**config.mk**
```make
export PLATFORM = ihp-sg13g2
export DESIGN_NAME = tristate_tx_seq
export DESIGN_NICKNAME = d
export VERILOG_FILES = /design/src/rtl/tristate_tx_pkg.sv /design/src/rtl/tristate_tx_shreg.sv /design/src/rtl/tristate_tx_seq.sv
export SDC_FILE = /design/constraint.sdc
export NUM_CORES = 1
export LEC_CHECK = 0
export BUFFER_PORTS_ARGS = -buffer_cell sg13g2_buf_2
export CAP_MARGIN = 20
export CORE_UTILIZATION = 48
export CTS_CLUSTER_DIAMETER = 80
export DETAILED_ROUTE_END_ITERATION = 10
export PLACE_DENSITY = 0.71
export SETUP_SLACK_MARGIN = 0.2
export SYNTH_ARGS = -nofsm -noshare
export SYNTH_HDL_FRONTEND = slang
export SYNTH_SLANG_ARGS = --single-unit
```
**constraint.sdc**
```tcl
create_clock -name clk -period 1.4 [get_ports clk]
set_input_delay 0.21 -clock clk [delete_from_list [all_inputs] [get_ports clk]]
set_output_delay 0.21 -clock clk [all_outputs]
set_load 0.03 [all_outputs]
```
**src/rtl/tristate_tx_pkg.sv**
```systemverilog
// Shared definitions for the tri-state serial transmitter: FSM encoding,
// default turnaround length and a state-decode helper.
package tristate_tx_pkg;

    localparam logic [1:0] ST_IDLE  = 2'd0;
    localparam logic [1:0] ST_PRE   = 2'd1;
    localparam logic [1:0] ST_SHIFT = 2'd2;
    localparam logic [1:0] ST_TRAIL = 2'd3;

    localparam int TA_DEFAULT = 2;

    // The pad is actively driven only while the preamble or the data bits are on the wire.
    function automatic logic drives_pad(input logic [1:0] st);
        return (st == ST_PRE) || (st == ST_SHIFT);
    endfunction

endpackage

```
**src/rtl/tristate_tx_shreg.sv**
```systemverilog
// W-bit load/shift register, MSB first. The MSB output is look-ahead (the MSB
// the register holds after this edge) so the pad flop can register it.
module tristate_tx_shreg #(
    parameter int W = 8
) (
    input  logic         clk,
    input  logic         rst_n,
    input  logic         load,
    input  logic         shift,
    input  logic         clear,
    input  logic [W-1:0] data,
    output logic         msb_next
);

    logic [W-1:0] sr_q;
    logic [W-1:0] sr_d;

    always_comb begin
        sr_d = sr_q;
        if (clear) begin
            sr_d = '0;
        end else if (load) begin
            sr_d = data;
        end else if (shift) begin
            sr_d = {sr_q[W-2:0], 1'b0};
        end
    end

    assign msb_next = sr_d[W-1];

    // NOTE: sequential state uses non-blocking assignments only; the datapath register is reset like the control flops.
    always_ff @(posedge clk or negedge rst_n) begin
        if (!rst_n) begin
            sr_q <= '0;
        end else begin
            sr_q <= sr_d;
        end
    end

endmodule

```
**src/rtl/tristate_tx_seq.sv**
```systemverilog
// Serial transmitter driving an external tri-state buffer: preamble, MSB-first
// data words with gapless chaining, and a released-bus trailer before idle.
module tristate_tx_seq
    import tristate_tx_pkg::*;
#(
    parameter int W  = 8,
    parameter int TA = TA_DEFAULT
) (
    input  logic         clk,
    input  logic         rst_n,
    input  logic [W-1:0] in_data,
    input  logic         in_valid,
    input  logic         in_last,
    output logic         in_ready,
    input  logic         abort,
    output logic         pad_i,
    output logic         pad_t,
    output logic         busy,
    output logic         underrun
);

    localparam int BW  = $clog2(W);
    localparam int TAW = (TA > 0) ? $clog2(TA + 1) : 1;
    localparam logic [BW-1:0]  BIT_MSB  = BW'(W - 1);
    localparam logic [TAW-1:0] TA_LAST  = TAW'((TA > 0) ? TA - 1 : 0);
    localparam logic [1:0]     ST_AFTER = (TA > 0) ? ST_TRAIL : ST_IDLE;

    logic [1:0]     state_q, state_d;
    logic [BW-1:0]  bit_cnt_q, bit_cnt_d;
    logic [TAW-1:0] ta_cnt_q, ta_cnt_d;
    logic           last_q, last_d;
    logic           pad_i_q, pad_i_d;
    logic           pad_t_q, pad_t_d;
    logic           busy_q, busy_d;
    logic           underrun_q, underrun_d;
    logic           sr_load, sr_shift, sr_clear, sr_msb_next;
    logic           xfer;

    // ABORT forces ready low at the chaining point so an abort always beats a new word.
    assign in_ready = (state_q == ST_IDLE) ||
                      ((state_q == ST_SHIFT) && (bit_cnt_q == '0) && !last_q && !abort);
    assign xfer     = in_valid && in_ready;

    tristate_tx_shreg #(.W(W)) u_shreg (
        .clk      (clk),
        .rst_n    (rst_n),
        .load     (sr_load),
        .shift    (sr_shift),
        .clear    (sr_clear),
        .data     (in_data),
        .msb_next (sr_msb_next)
    );

    // NOTE: every signal assigned here gets a default first, so no latches are inferred.
    always_comb begin
        state_d    = state_q;
        bit_cnt_d  = bit_cnt_q;
        ta_cnt_d   = ta_cnt_q;
        last_d     = last_q;
        underrun_d = 1'b0;
        sr_load    = 1'b0;
        sr_shift   = 1'b0;
        sr_clear   = 1'b0;

        case (state_q)
            ST_IDLE: begin
                if (xfer) begin
                    sr_load   = 1'b1;
                    last_d    = in_last;
                    bit_cnt_d = BIT_MSB;
                    ta_cnt_d  = TA_LAST;
                    state_d   = (TA > 0) ? ST_PRE : ST_SHIFT;
                end
            end
            ST_PRE: begin
                if (abort) begin
                    state_d  = ST_AFTER;
                    ta_cnt_d = TA_LAST;
                    sr_clear = 1'b1;
                end else if (ta_cnt_q == '0) begin
                    state_d = ST_SHIFT;
                end else begin
                    ta_cnt_d = ta_cnt_q - TAW'(1);
                end
            end
            ST_SHIFT: begin
                if (abort) begin
                    state_d  = ST_AFTER;
                    ta_cnt_d = TA_LAST;
                    sr_clear = 1'b1;
                end else if (bit_cnt_q != '0) begin
                    sr_shift  = 1'b1;
                    bit_cnt_d = bit_cnt_q - BW'(1);
                end else if (xfer) begin
                    sr_load   = 1'b1;
                    last_d    = in_last;
                    bit_cnt_d = BIT_MSB;
                end else begin
                    underrun_d = !last_q;
                    state_d    = ST_AFTER;
                    ta_cnt_d   = TA_LAST;
                    sr_clear   = 1'b1;
                end
            end
            ST_TRAIL: begin
                if (ta_cnt_q == '0) begin
                    state_d = ST_IDLE;
                end else begin
                    ta_cnt_d = ta_cnt_q - TAW'(1);
                end
            end
            default: state_d = ST_IDLE;
        endcase

        pad_t_d = !drives_pad(state_d);
        pad_i_d = (state_d == ST_SHIFT) ? sr_msb_next : 1'b1;
        busy_d  = (state_d != ST_IDLE);
    end

    always_ff @(posedge clk or negedge rst_n) begin
        if (!rst_n) begin
            state_q    <= ST_IDLE;
            bit_cnt_q  <= '0;
            ta_cnt_q   <= '0;
            last_q     <= 1'b0;
            pad_i_q    <= 1'b1;
            pad_t_q    <= 1'b1;
            busy_q     <= 1'b0;
            underrun_q <= 1'b0;
        end else begin
            state_q    <= state_d;
            bit_cnt_q  <= bit_cnt_d;
            ta_cnt_q   <= ta_cnt_d;
            last_q     <= last_d;
            pad_i_q    <= pad_i_d;
            pad_t_q    <= pad_t_d;
            busy_q     <= busy_d;
            underrun_q <= underrun_d;
        end
    end

    assign pad_i    = pad_i_q;
    assign pad_t    = pad_t_q;
    assign busy     = busy_q;
    assign underrun = underrun_q;

endmodule

```
**ihp-sg13g2_excerpts/config.mk**
```make
# Some lines of ihp-sg13g2/config.mk
# A value set with ?= is a default, which the design's own settings replace.
export DONT_USE_CELLS += \
sg13g2_lgcp_1 \
sg13g2_sighold \
sg13g2_slgcp_1 \
sg13g2_dfrbp_2
export CORE_MARGIN ?= 17.5
export PLACE_DENSITY ?= 0.65
export MIN_ROUTING_LAYER    ?= Metal2
export MAX_ROUTING_LAYER    ?= Metal5
```
**ihp-sg13g2_excerpts/tech.lef**
```lef
# Some lines of ihp-sg13g2/lef/sg13g2_tech.lef
LAYER Metal2
  TYPE ROUTING ;
  DIRECTION VERTICAL ;
  PITCH 0.48 ;
  WIDTH 0.20 ;
END Metal2
LAYER Metal3
  TYPE ROUTING ;
  DIRECTION HORIZONTAL ;
  PITCH 0.42 ;
  WIDTH 0.20 ;
END Metal3
LAYER Metal4
  TYPE ROUTING ;
  DIRECTION VERTICAL ;
  PITCH 0.48 ;
  WIDTH 0.20 ;
END Metal4
LAYER Metal5
  TYPE ROUTING ;
  DIRECTION HORIZONTAL ;
  PITCH 0.42 ;
  WIDTH 0.20 ;
END Metal5
# Some lines of ihp-sg13g2/lef/sg13g2_stdcell.lef
SITE CoreSite
  CLASS CORE ;
  SIZE 0.48 BY 3.78 ;
END CoreSite
```
**ihp-sg13g2_excerpts/setRC.tcl**
```tcl
# Some lines of ihp-sg13g2/setRC.tcl
# kohm/um and pF/um, for estimates until the routed wires are extracted.
set_layer_rc -layer Metal2 -resistance 2.53519E-03 -capacitance 1.69121E-04
set_layer_rc -layer Metal3 -resistance 1.54329E-03 -capacitance 1.82832E-04
set_layer_rc -layer Metal4 -resistance 6.31424E-04 -capacitance 1.66454E-04
set_layer_rc -layer Metal5 -resistance 6.84051E-04 -capacitance 8.57431E-05
set_wire_rc -signal -resistance 2.07259E-03 -capacitance 1.73072E-04
set_wire_rc -clock -resistance 2.48603E-03 -capacitance 1.44812E-04
```
**ihp-sg13g2_excerpts/cells.lib**
```liberty
/* An excerpt, not the whole library; the values are those that the flow read. It holds, for a
   selection of cell families, the type with the most total area after synthesis (run 1). Some cells
   of the worst setup path after synthesis (run 1) are included. Some of that path's arcs have their
   delay table, with only the index points near the path's slews and loads. Of an arc's conditions,
   only those that set its delay on the path are kept. Further tables are examples, with their first
   few index points only. Other cells, attributes and tables are omitted. */
/* ihp-sg13g2/lib/sg13g2_stdcell_typ_1p20V_25C.lib */
library (sg13g2_stdcell_typ_1p20V_25C) {
  delay_model : table_lookup;
  capacitive_load_unit (1,pf);
  leakage_power_unit : "1pW";
  time_unit : "1ns";
  voltage_unit : "1V";
  nom_temperature : 25;
  nom_voltage : 1.2;
  operating_conditions (sg13g2_stdcell_typ_1p20V_25C) {
    process : 1;
    temperature : 25;
    voltage : 1.2;
  }
  power_lut_template (POWER_7x7ds1) {
    variable_1 : input_transition_time;
    variable_2 : total_output_net_capacitance;
  }
  lu_table_template (TIMING_DELAY_7x7ds1) {
    variable_1 : input_net_transition;
    variable_2 : total_output_net_capacitance;
  }
  power_lut_template (passive_POWER_7x1ds1) {
    variable_1 : input_transition_time;
  }
  cell (sg13g2_a21oi_1) {
    area : 9.072;
    cell_leakage_power : 114.477;
    pin (Y) {
      direction : "output";
      function : "!((A1*A2)+B1)";
    }
    pin (A1) {
      direction : "input";
      capacitance : 0.00301392;
      rise_capacitance : 0.00298592;
      fall_capacitance : 0.00304192;
    }
    pin (A2) {
      direction : "input";
      capacitance : 0.00304949;
      rise_capacitance : 0.00309582;
      fall_capacitance : 0.00300316;
    }
    pin (B1) {
      direction : "input";
      capacitance : 0.00287829;
      rise_capacitance : 0.0029488;
      fall_capacitance : 0.00280779;
    }
  }
  cell (sg13g2_a221oi_1) {
    area : 14.5152;
    pin (Y) {
      direction : "output";
      function : "!((A1*A2)+(B1*B2)+C1)";
      timing () {
        related_pin : "B1";
        timing_sense : negative_unate;
        timing_type : combinational;
        when : "(A1 * !A2 * B2 * !C1)";
        cell_rise (TIMING_DELAY_7x7ds1) {
          index_1 ("0.0186, 0.0966, 0.174");
          index_2 ("0.001, 0.0234");
          values ( \
            "0.0954356, 0.296232", \
            "0.122105, 0.32595", \
            "0.141586, 0.351917" \
          );
        }
      }
    }
    pin (A1) {
      direction : "input";
      capacitance : 0.00296655;
      rise_capacitance : 0.00294125;
      fall_capacitance : 0.00299185;
    }
    pin (A2) {
      direction : "input";
      capacitance : 0.00300247;
      rise_capacitance : 0.00305076;
      fall_capacitance : 0.00295419;
    }
    pin (B1) {
      direction : "input";
      capacitance : 0.00292453;
      rise_capacitance : 0.00291621;
      fall_capacitance : 0.00293285;
    }
    pin (B2) {
      direction : "input";
      capacitance : 0.00302059;
      rise_capacitance : 0.00308525;
      fall_capacitance : 0.00295594;
    }
    pin (C1) {
      direction : "input";
      capacitance : 0.0028559;
      rise_capacitance : 0.00293337;
      fall_capacitance : 0.00277843;
    }
  }
  cell (sg13g2_buf_4) {
    area : 14.5152;
    pin (X) {
      direction : "output";
      function : "A";
      timing () {
        related_pin : "A";
        timing_sense : positive_unate;
        timing_type : combinational;
        cell_fall (TIMING_DELAY_7x7ds1) {
          index_1 ("0.0186, 0.0966");
          index_2 ("0.001, 0.0936");
          values ( \
            "0.0624446, 0.126646", \
            "0.0998451, 0.165055" \
          );
        }
      }
    }
    pin (A) {
      direction : "input";
      capacitance : 0.00370215;
      rise_capacitance : 0.0038592;
      fall_capacitance : 0.00354511;
    }
  }
  cell (sg13g2_dfrbpq_1) {
    area : 48.9888;
    cell_leakage_power : 510.516;
    pin (Q) {
      direction : "output";
      function : "IQ";
      timing () {
        related_pin : "CLK";
        timing_sense : non_unate;
        timing_type : rising_edge;
        cell_fall (TIMING_DELAY_7x7ds1) {
          index_1 ("0.0186, 0.0966");
          index_2 ("0.001, 0.0234, 0.039");
          values ( \
            "0.154285, 0.209118, 0.243731", \
            "0.191894, 0.246853, 0.281603" \
          );
        }
      }
    }
    pin (CLK) {
      direction : "input";
      capacitance : 0.00276968;
      rise_capacitance : 0.00296935;
      fall_capacitance : 0.00253673;
      internal_power () {
        rise_power (passive_POWER_7x1ds1) {
          index_1 ("0.0186, 0.0966");
          values ( \
            "0.0110468, 0.0106605" \
          );
        }
      }
    }
    pin (D) {
      direction : "input";
      capacitance : 0.00141962;
      rise_capacitance : 0.00140953;
      fall_capacitance : 0.00142972;
    }
    pin (RESET_B) {
      direction : "input";
      capacitance : 0.00508666;
      rise_capacitance : 0.00509659;
      fall_capacitance : 0.00507838;
    }
    ff (IQ,IQN) {
      clear : "RESET_B'";
      clocked_on : "CLK";
      next_state : "D";
    }
  }
  cell (sg13g2_nand2_2) {
    area : 10.8864;
    pin (Y) {
      direction : "output";
      function : "!(A*B)";
      timing () {
        related_pin : "B";
        timing_sense : negative_unate;
        timing_type : combinational;
        cell_fall (TIMING_DELAY_7x7ds1) {
          index_1 ("0.174, 0.3294, 0.6408");
          index_2 ("0.001, 0.0468");
          values ( \
            "0.0707263, 0.201703", \
            "0.0874377, 0.253501", \
            "0.109149, 0.33448" \
          );
        }
      }
    }
    pin (A) {
      direction : "input";
      capacitance : 0.00559162;
      rise_capacitance : 0.00568422;
      fall_capacitance : 0.00549903;
    }
    pin (B) {
      direction : "input";
      capacitance : 0.00571313;
      rise_capacitance : 0.00595231;
      fall_capacitance : 0.00547395;
    }
  }
  cell (sg13g2_o21ai_1) {
    area : 9.072;
    cell_leakage_power : 126.64;
    pin (Y) {
      direction : "output";
      function : "!((A1+A2)*B1)";
      timing () {
        related_pin : "A2";
        timing_sense : negative_unate;
        timing_type : combinational;
        cell_rise (TIMING_DELAY_7x7ds1) {
          index_1 ("0.0186, 0.0966, 0.174");
          index_2 ("0.001, 0.0234");
          values ( \
            "0.0584838, 0.216364", \
            "0.0878974, 0.251992", \
            "0.108542, 0.286795" \
          );
        }
      }
      internal_power () {
        related_pin : "B1";
        rise_power (POWER_7x7ds1) {
          index_1 ("0.0186, 0.0966, 0.174");
          index_2 ("0.001, 0.0234, 0.039");
          values ( \
            "0.00172614, 0.00224959, 0.00224182", \
            "0.00156982, 0.00200902, 0.00204874", \
            "0.00172095, 0.00186158, 0.00200056" \
          );
        }
      }
    }
    pin (A1) {
      direction : "input";
      capacitance : 0.00337155;
      rise_capacitance : 0.00346418;
      fall_capacitance : 0.00327892;
    }
    pin (A2) {
      direction : "input";
      capacitance : 0.0033406;
      rise_capacitance : 0.00352754;
      fall_capacitance : 0.00315366;
    }
    pin (B1) {
      direction : "input";
      capacitance : 0.00320963;
      rise_capacitance : 0.00329962;
      fall_capacitance : 0.00311964;
    }
  }
  cell (sg13g2_or4_1) {
    area : 14.5152;
    pin (X) {
      direction : "output";
      function : "(A+B+C+D)";
      timing () {
        related_pin : "A";
        timing_sense : positive_unate;
        timing_type : combinational;
        cell_fall (TIMING_DELAY_7x7ds1) {
          index_1 ("0.0186, 0.0966");
          index_2 ("0.001, 0.0234");
          values ( \
            "0.186325, 0.273292", \
            "0.21251, 0.299456" \
          );
        }
      }
    }
    pin (A) {
      direction : "input";
      capacitance : 0.00258785;
      rise_capacitance : 0.00260102;
      fall_capacitance : 0.00257468;
    }
    pin (B) {
      direction : "input";
      capacitance : 0.00249715;
      rise_capacitance : 0.00253225;
      fall_capacitance : 0.00246206;
    }
    pin (C) {
      direction : "input";
      capacitance : 0.00246439;
      rise_capacitance : 0.00251537;
      fall_capacitance : 0.00241342;
    }
    pin (D) {
      direction : "input";
      capacitance : 0.00238229;
      rise_capacitance : 0.00248657;
      fall_capacitance : 0.00227801;
    }
  }
}
```
# The excerpt's cells in the synthesized netlist (run 1)
[synth_cells_by_type] cell_type="dfrbpq_1" count=20 area_um2=979.8
[synth_cells_by_type] cell_type="o21ai_1" count=15 area_um2=136.1
[synth_cells_by_type] cell_type="a21oi_1" count=9 area_um2=81.6
[synth_cells_by_type] cell_type="buf_4" count=3 area_um2=43.5
[synth_cells_by_type] cell_type="or4_1" count=3 area_um2=43.5
[synth_cells_by_type] cell_type="a221oi_1" count=2 area_um2=29.0
[synth_cells_by_type] cell_type="nand2_2" count=1 area_um2=10.9
[synth_cells_by_type] cell_type="types not in the excerpt (19)" count=59 area_um2=529.6
[synth_cells_by_type] cell_type="all cells" count=112 area_um2=1854.1

# Worst setup path after synthesis (run 1), arc by arc
# OpenSTA, ideal clock, no wires.
[synth_launch] kind="reg-to-reg" launch_clock_arrival_ns=0.0000
[synth_path_arcs] cell_type="dfrbpq_1" pins="CLK to Q" edges="rise to fall" input_transition_ns=0.0000 output_load_pF=0.0143 cell_delay_ns=0.1778 out_arrival_ns=0.1778
[synth_path_arcs] cell_type="or4_1" pins="A to X" edges="fall to fall" input_transition_ns=0.0526 output_load_pF=0.0059 cell_delay_ns=0.2168 out_arrival_ns=0.3946
[synth_path_arcs] cell_type="o21ai_1" pins="A2 to Y" edges="fall to rise" input_transition_ns=0.0513 output_load_pF=0.0147 cell_delay_ns=0.1688 out_arrival_ns=0.5634
[synth_path_arcs] cell_type="nand2_2" pins="B to Y" edges="rise to fall" input_transition_ns=0.1803 output_load_pF=0.0085 cell_delay_ns=0.0932 out_arrival_ns=0.6566
[synth_path_arcs] cell_type="buf_4" pins="A to X" edges="fall to fall" input_transition_ns=0.0608 output_load_pF=0.0307 cell_delay_ns=0.1034 out_arrival_ns=0.7600
[synth_path_arcs] cell_type="a221oi_1" pins="B1 to Y" edges="fall to rise" input_transition_ns=0.0392 output_load_pF=0.0014 cell_delay_ns=0.1062 out_arrival_ns=0.8662
[synth_path_end] arrival_ns=0.8662 required_ns=1.2621 setup_slack_ns=0.3959

==> flow_metrics.tcl, run 1 <==
set metrics [dict create \
    vias 878 \
    initial_utilization_pct 49.90 \
    required_ns 1.47 \
    maxCapViolations 0 \
    fin_util_pct 56.40 \
    max-slew-margin-rel_pct 87.22 \
    htree_levels 2 \
    rr_worst_depth 5 \
    status "finished clean" \
    yosys.cell_types.count 26 \
    grt_max_degree 9 \
    syn_area_sq_um 1854 \
    hold_path.class "in -> reg" \
    cp_max_fo 7 \
    fin_cells 140 \
    wirelength_metal2_um 1574 \
    start_kind "flip-flop" \
    drv_fanout 0 \
    synth_area_per_cell_sq_um 16.56 \
    reg2reg_slack_ns 0.31 \
    hold_buffers 0 \
    grt_pass1_vias 902 \
    numCtsBuffers 5 \
    slew_viol_final 0 \
    place_ws_ns 0.2460 \
    grt-ovfl-total 0 \
    drt_iter0_markers 71 \
    top_layer "Metal4" \
    startpoint "bit_cnt_q[0]" \
    drive_above_1_share_pct 20.71 \
    powerDensity_nw_per_um2 933.5 \
    rr_endpoint "last_q" \
    num_rows 16 \
    cts.path.max_buffers 2 \
    finalHoldViolations 0 \
    total_power_mw 1.956 \
    final.setup.tns_ns 0 \
    remaining_drc_errors 0 \
    hold_ws_ns 0.1902 \
    peakVddDrop_v 0.005691 \
    fin_nets 155 \
    fin_crit_ns 1.094 \
    taps 0 \
    r2r_start "bit_cnt_q[0]" \
    place_inst 131 \
    area_growth_pct 13.01 \
    wl_per_cell_um 21.77 \
    clkTransAtPathRegs_ns 0.06 \
    place_area_sq_um 2001 \
    yosysSeqAreaShare_pct 52.84 \
    dp_hpwl_um 2401 \
    path_class "reg -> reg" \
    grt_setup_unrepaired "false" \
    p_leak_nw 112.0 \
    skew_ns 0.008332 \
    grt_usage_pct 4.945 \
    cts_tree "built" \
    firstDrtPassIters 4 \
    syn-num-nets 125 \
    routed_via_density 6.271 \
    ys_ff_latch 20 \
    worstMarginPinSlew_ns 0.3204 \
    drt_wl_total_um 3048 \
    yosys_warnings 1 \
    setup-violations-final 0 \
    fin_crit_sh_pct 78.16 \
    synthCells 112 \
    antenna_found_initial 0 \
    ant_nets 0 \
    grt_pass1_wl_um 5083 \
    gp_congestion 0.4730 \
    final_cell_area_sq_um 2096 \
    core_sq_um 3716 \
    worstPathArrival_ns 1.17 \
    cts.sinks 20 \
    setup_ws_ns 0.3057 \
    fp.dieArea_sq_um 9439 \
    die_x_um 97.16 \
    die_h_um 97.16 \
    portBuffers 17 \
    metal3_length_um 1397 \
    clock-root-buffer "buf_2" \
    route.metal4.wl_um 76 \
    ios 18 \
    max_freq_mhz 913.8 \
    antenna_cells 0 \
    endpoint_kind "flip-flop" \
    worstSkewPairLatency_ns 0.19 \
    crit_end "last_q" \
]
==> cell usage after synthesis, drive strengths merged <==
cell type / instances / area, sq um
nor2b: 1 / 9.072
dfrbpq: 20 / 979.8
nor2: 4 / 29.03
nand4: 1 / 10.89
or4: 3 / 43.55
o21ai: 15 / 136.1
nand2: 5 / 39.92
and3: 1 / 12.70
mux2: 1 / 19.96
nor4: 3 / 32.66
nand2b: 5 / 50.80
a221oi: 2 / 29.03
a22oi: 6 / 65.09
and2: 2 / 18.14
or3: 3 / 38.10
buf: 5 / 58.06
a21oi: 9 / 81.65
nand3: 2 / 18.14
nor3: 7 / 70.76
inv: 14 / 76.20
a21o: 2 / 25.40
or2: 1 / 9.072
==> where the power goes <==
part | internal, mW | switching [mW]
registers | 1.09 | 0.109
clock network | 0.0710 | 0.112
logic | 0.238 | 0.341
total | 1.39 | 0.562
==> area by class of cell <==
class | count | area (sq um)
flip-flops and latches | 20 | 981.6
repair buffers | 28 | 241.3
clock buffers | 5 | 45.36
inverters | 14 | 76.20
fillers | 199 | 1620
multi-input cells | 73 | 751.2
==> state kept, by name, indices dropped and copies added (netlist names) <==
register	cells
u_shreg.sr_q	8
bit_cnt_q	3
state_q	2
ta_cnt_q	2
busy	1
last_q	1
pad_i	1
pad_t	1
underrun	1
==> worst min path at each step <==
stage,slack (ns),to,start,cells past startpoint
floorplan,0.26,u_shreg.sr_q[0],u_shreg.sr_q[0],2
CTS,0.19,u_shreg.sr_q[0],in_data[0],3
finish,0.19,u_shreg.sr_q[1],in_data[1],3
global route,0.17,u_shreg.sr_q[0],in_data[0],3
global placement,0.28,u_shreg.sr_q[0],u_shreg.sr_q[0],2
detailed placement,0.28,u_shreg.sr_q[0],u_shreg.sr_q[0],2
==> critical path: stages, from the launching register on <==
cell and delay [ns]:
dfrbpq_1 0.24, or4_1 0.22, o21ai_1 0.17, nand2_2 0.12, buf_1 0.10, mux2_2 0.14
==> per-layer routing <==
layer	vias up	global-route usage (%)
Metal3	18	8.161
Metal4	0	0
Metal2	393	12.12
Metal1	467	-
Metal5	-	0
==> kinds of logic (layout without fill, tap and decap cells) <==
group | Yosys count | after routing | synth area share [%]
buf+inv | 19 | 47 | 7.242
flops | 20 | 20 | 52.84
compound gates | 34 | 34 | 18.19
mux | 1 | 1 | 1.076
simple gates | 38 | 38 | 20.65
==> timing repair <==
| item | in CTS | in global routing |
|---|---|---|
| gates cloned | 0 | 0 |
| setup buffers | 0 | 4 |
| setup endpoints to repair | 1 | 8 |
| hold endpoints to repair | 0 | 0 |
| pin swaps | 0 | 2 |
| resized for setup | 1 | 3 |
==> cells in the final DEF, fill, tap and decap left out, drive strengths merged <==
| cell type | n |
|---|---|
| a22oi | 6 |
| nand2 | 5 |
| nor2 | 4 |
| and3 | 1 |
| or4 | 3 |
| nor4 | 3 |
| nor3 | 7 |
| a221oi | 2 |
| nor2b | 1 |
| o21ai | 15 |
| or3 | 3 |
| dfrbpq | 20 |
| nand2b | 5 |
| or2 | 1 |
| nand3 | 2 |
| nand4 | 1 |
| mux2 | 1 |
| buf | 33 |
| and2 | 2 |
| a21oi | 9 |
| a21o | 2 |
| inv | 14 |
(Power assumes the default switching activity.)
==> run 2: changes to the inputs <==
--- a/config.mk
+++ b/config.mk
@@ -10,7 +10,7 @@
 export CORE_UTILIZATION = 48
 export CTS_CLUSTER_DIAMETER = 80
 export DETAILED_ROUTE_END_ITERATION = 10
-export PLACE_DENSITY = 0.71
+export PLACE_DENSITY = 0.74
 export SETUP_SLACK_MARGIN = 0.2
 export SYNTH_ARGS = -nofsm -noshare
 export SYNTH_HDL_FRONTEND = slang
==> constraint.sdc (replaced) <==
create_clock -name clk -period 1 [get_ports clk]
set_input_delay 0.15 -clock clk [delete_from_list [all_inputs] [get_ports clk]]
set_output_delay 0.15 -clock clk [all_outputs]
set_load 0.03 [all_outputs]
==> flow_metrics.tcl, run 2 (synthesized netlist as in run 1, its figures left out) <==
set metrics [dict create \
    status "finished with violations" \
    failed_checks "negative setup slack" \
    path_class "reg -> reg" \
    die_x_um 97.16 \
    metal3_length_um 1351 \
    layout.cells.most_common "buf_2" \
    hold_path.class "in -> reg" \
    area_growth_pct 30.14 \
    peakVddDrop_v 0.02057 \
    num_rows 16 \
    maxCapViolations 0 \
    grt_pass1_wl_um 5688 \
    drt_iter0_markers 116 \
    wirelength_metal2_um 2184 \
    remaining_drc_errors 0 \
    grt-ovfl-total 0 \
    fin_nets 177 \
    hold_buffers 0 \
    skew_ns 0.005977 \
    grt_setup_unrepaired "true" \
    mostFrequentLayoutCells "buf_2 (33), buf_1 (20), dfrbpq_1 (17), o21ai_1 (15), inv_1 (13)" \
    largest_reg_flops 8 \
    wl_per_cell_um 22.70 \
    fin_util_pct 64.94 \
    ios 18 \
    drt_wl_total_um 3722 \
    grt_max_degree 9 \
    endpoint_kind "flip-flop" \
    worstPathArrival_ns 1.13 \
    cp_cell_sequence "or4_1, o21ai_1, nand2_2, buf_2, mux2_2" \
    powerDensity_nw_per_um2 1295 \
    worstSkewPairLatency_ns 0.18 \
    firstDrtPassIters 4 \
    setup_ws_ns -0.06712 \
    drive_above_1_share_pct 35.37 \
    cts.path.max_buffers 2 \
    crit_slowest_cell "or4_1" \
    route.metal4.wl_um 187 \
    initial_utilization_pct 49.90 \
    largest_register "u_shreg.sr_q" \
    p_leak_nw 94.71 \
    htree_levels 2 \
    fp.dieArea_sq_um 9439 \
    core_sq_um 3716 \
    numCtsBuffers 5 \
    ant_nets 0 \
    cts.sinks 20 \
    finalHoldViolations 0 \
    grt_usage_pct 5.669 \
    cp_max_fo 4 \
    taps 0 \
    dp_hpwl_um 2439 \
    reg_top3 "u_shreg.sr_q (8), bit_cnt_q (3)" \
    total_power_mw 3.124 \
    required_ns 1.07 \
    max-slew-margin-rel_pct 91.92 \
    drv_fanout 0 \
    antenna_cells 0 \
    slew_viol_final 0 \
    cts_tree "built" \
    fin_crit_ns 1.067 \
    slowest_delay_ns 0.22 \
    max_freq_mhz 937.1 \
    portBuffers 17 \
    clkTransAtPathRegs_ns 0.06 \
    die_h_um 97.16 \
    setup-violations-final 12 \
    routed_via_density 5.994 \
    clock-root-buffer "buf_2" \
    fin_crit_sh_pct 106.7 \
    critPathTopFamily "simple AND/OR/NAND/NOR gates" \
    worstMarginPinSlew_ns 0.2027 \
    vias 983 \
    antenna_found_initial 0 \
    gp_congestion 0.4543 \
    grt_pass1_vias 944 \
    start_kind "flip-flop" \
    cp_num_buf_inv 1 \
]
## run 2: cell types whose count changed in the layout (fill, tap and decap cells not counted), sizes merged
cell / previous run / this run
buf: 33 / 57
## run 2: timing repair
action	in CTS	in global routing
pin swaps	7	5
gates resized for setup	16	10
setup buffers	10	6
cloned	0	0
hold endpoints to repair	0	0
endpoints found under the setup margin	18	19
## run 2: worst paths after layout
| kind | slack [ns] | start | to | depth (start not counted) |
|---|---|---|---|---|
| max in group asynchronous | 0.55 | rst_n | state_q[0] | 2 |
| hold / removal | 0.13 | in_data[0] | u_shreg.sr_q[0] | 3 |
| min in group asynchronous | 0.20 | rst_n | u_shreg.sr_q[1] | 1 |
| setup reg to reg | -0.07 | bit_cnt_q[0] | last_q | 5 |
| setup / recovery | -0.07 | bit_cnt_q[0] | last_q | 5 |
| hold reg to reg | 0.29 | u_shreg.sr_q[0] | u_shreg.sr_q[0] | 2 |
## run 2: per-stage QoR
stage          area (sq um)  setup WS (ns)     TNS, ns  instances  hold slack (ns)
6_report               2413       -0.06712     -0.2170        164           0.1299
5_1_grt                2413        -0.1356     -0.9285        164           0.1100
4_1_cts                2317       -0.03441    -0.05624        158           0.1253
3_5_place_dp           2096       -0.01667    -0.02379        141           0.2795
3_3_place_gp           2096       0.005525           0        141           0.2758
2_1_floorplan          1871     -0.0004676  -0.0004676        112           0.2114
## run 2: routing by layer
metal	track usage [%]	up-vias	part of all wire, %
Metal1	-	514	-
Metal3	7.458	28	36
Metal4	0	0	5.0
Metal2	16.48	441	59
Metal5	0	-	0
## run 2: worst reg2reg max path, stage by stage, from the launching register on
cell,delay (ns)
dfrbpq_2,0.21
or4_1,0.22
o21ai_1,0.15
nand2_2,0.12
buf_2,0.11
mux2_2,0.14
## run 2: area by class of cell
class	count	area, sq um
clock buffers	7	59.88
fillers	197	1303
inverters	14	78.02
multi-input cells	73	820.1
flip-flops and latches	20	985.2
repair buffers	50	469.9
## run 2: power breakdown
part | switching, mW | internal, mW
Sequential | 0.134 | 1.53
Clock | 0.158 | 0.122
Combinational | 0.637 | 0.546
==> run 3: changes to the inputs <==
--- a/config.mk
+++ b/config.mk
@@ -15,3 +15,4 @@
 export SYNTH_ARGS = -nofsm -noshare
 export SYNTH_HDL_FRONTEND = slang
 export SYNTH_SLANG_ARGS = --single-unit
+export TNS_END_PERCENT = 50
==> flow_metrics.tcl, run 3 (synthesized netlist as in run 1, its figures left out) <==
set metrics [dict create \
    remaining_drc_errors 0 \
    initial_utilization_pct 49.90 \
    antenna_cells 0 \
    cts.sinks 20 \
    vias 970 \
    status "finished with violations" \
    htree_levels 2 \
    worstPathArrival_ns 1.09 \
    hold_buffers 0 \
    portBuffers 17 \
    ios 18 \
    busiest_layer "Metal2" \
    place_inst 141 \
    clkTransAtPathRegs_ns 0.06 \
    grt_setup_unrepaired "true" \
    cts.path.max_buffers 2 \
    drv_fanout 0 \
    routed_via_density 5.988 \
    antenna_found_initial 0 \
    place_ws_ns 0.002144 \
    grt_pass1_vias 901 \
    fin_nets 175 \
    required_ns 1.05 \
    skew_ns 0.01296 \
    fillers 183 \
    endpoint_kind "flip-flop" \
    grt_max_degree 9 \
    fp.dieArea_sq_um 9439 \
    place_area_sq_um 2090 \
    ant_nets 0 \
    drt_iter0_markers 104 \
    fin_crit_sh_pct 104.3 \
    mostFrequentLayoutCells "buf_2 (29), buf_1 (22), dfrbpq_1 (16), o21ai_1 (15), inv_1 (14)" \
    max_freq_mhz 958.7 \
    maxCapViolations 0 \
    reg_top3 "u_shreg.sr_q (8), bit_cnt_q (3)" \
    firstDrtPassIters 4 \
    powerDensity_nw_per_um2 1314 \
    use_metal2_pct 14.83 \
    fin_util_pct 63.62 \
    wl_per_cell_um 21.62 \
    metal4_usage_pct 0.2127 \
    setup_ws_ns -0.04312 \
    grtUsagemetal3_pct 7.888 \
    worstSkewPairLatency_ns 0.20 \
    dp_hpwl_um 2449 \
    finalHoldViolations 0 \
    worstMarginPinSlew_ns 0.2383 \
    taps 0 \
    fin_crit_ns 1.043 \
    cts_tree "built" \
    drive_above_1_share_pct 30.25 \
    grt_pass1_wl_um 5443 \
    die_h_um 97.16 \
    peakVddDrop_v 0.006333 \
    setup-violations-final 3 \
    grt-ovfl-total 0 \
    numCtsBuffers 5 \
    p_leak_nw 99.61 \
    slew_viol_final 0 \
    path_class "reg -> reg" \
    drt_wl_total_um 3503 \
    die_x_um 97.16 \
    gp_congestion 0.4648 \
    fin_cells 162 \
    start_kind "flip-flop" \
    max-slew-margin-rel_pct 90.50 \
    area_growth_pct 27.49 \
    clock-root-buffer "buf_2" \
    hold_path.class "in -> reg" \
    layout.cells.most_common "buf_2" \
    grt_usage_pct 5.488 \
    largest_register "u_shreg.sr_q" \
    failed_checks "negative setup slack" \
    largest_reg_flops 8 \
    final_cell_area_sq_um 2364 \
    core_sq_um 3716 \
    num_rows 16 \
    cp_max_fo 5 \
]
run 3: path summary, 6_finish.rpt:
check | startpoint | end | slack [ns] | cells past startpoint
max | bit_cnt_q[0] | pad_i | -0.04 | 6
min | in_data[4] | u_shreg.sr_q[4] | 0.12 | 3
max reg2reg | bit_cnt_q[0] | pad_i | -0.04 | 6
min reg2reg | u_shreg.sr_q[0] | u_shreg.sr_q[0] | 0.30 | 2
max in group asynchronous | rst_n | u_shreg.sr_q[5] | 0.62 | 2
min in group asynchronous | rst_n | u_shreg.sr_q[1] | 0.19 | 1
run 3: where the power goes:
part	internal (mW)	switching, mW
combinational	0.547	0.609
sequential	1.53	0.131
clock	0.122	0.170
run 3: cell type report:
cell class | instances | area, sq um | area share (%)
clock buffers | 7 | 59.88 | 2.533
flip-flops and latches | 20 | 987.0 | 41.75
repair buffers | 48 | 448.2 | 18.96
inverters | 14 | 76.20 | 3.223
multi-input cells | 73 | 792.9 | 33.54
run 3: layer usage:
metal   wire length [um]  vias to the layer above
Metal1                 -                      509
Metal5                 0                        -
Metal4               166                        0
Metal3              1410                       33
Metal2              1926                      428
run 3: repair_timing:
action,4_1_cts,5_1_grt
resized for setup,15,4
setup buffers,11,3
setup endpoints to repair,18,19
pin swaps,14,9
hold endpoints to repair,0,0
run 3: stage by stage:
stage | power [mW] | TNS [ns] | hold WS, ns
after floorplan | 2.276 | -0.002528 | 0.2114
after global placement | 2.514 | 0 | 0.2739
after detailed placement | 2.536 | 0 | 0.2930
after CTS | 3.019 | -0.02750 | 0.1135
after global routing | 3.270 | -0.5469 | 0.1003
final | 3.108 | -0.08629 | 0.1248
run 3: critical path, stage by stage, from the launching register on:
cell and delay, ns:
dfrbpq_2 0.21, buf_1 0.08, nor3_1 0.05, buf_2 0.11, or3_1 0.17, a21o_1 0.13
a221oi_1 0.16
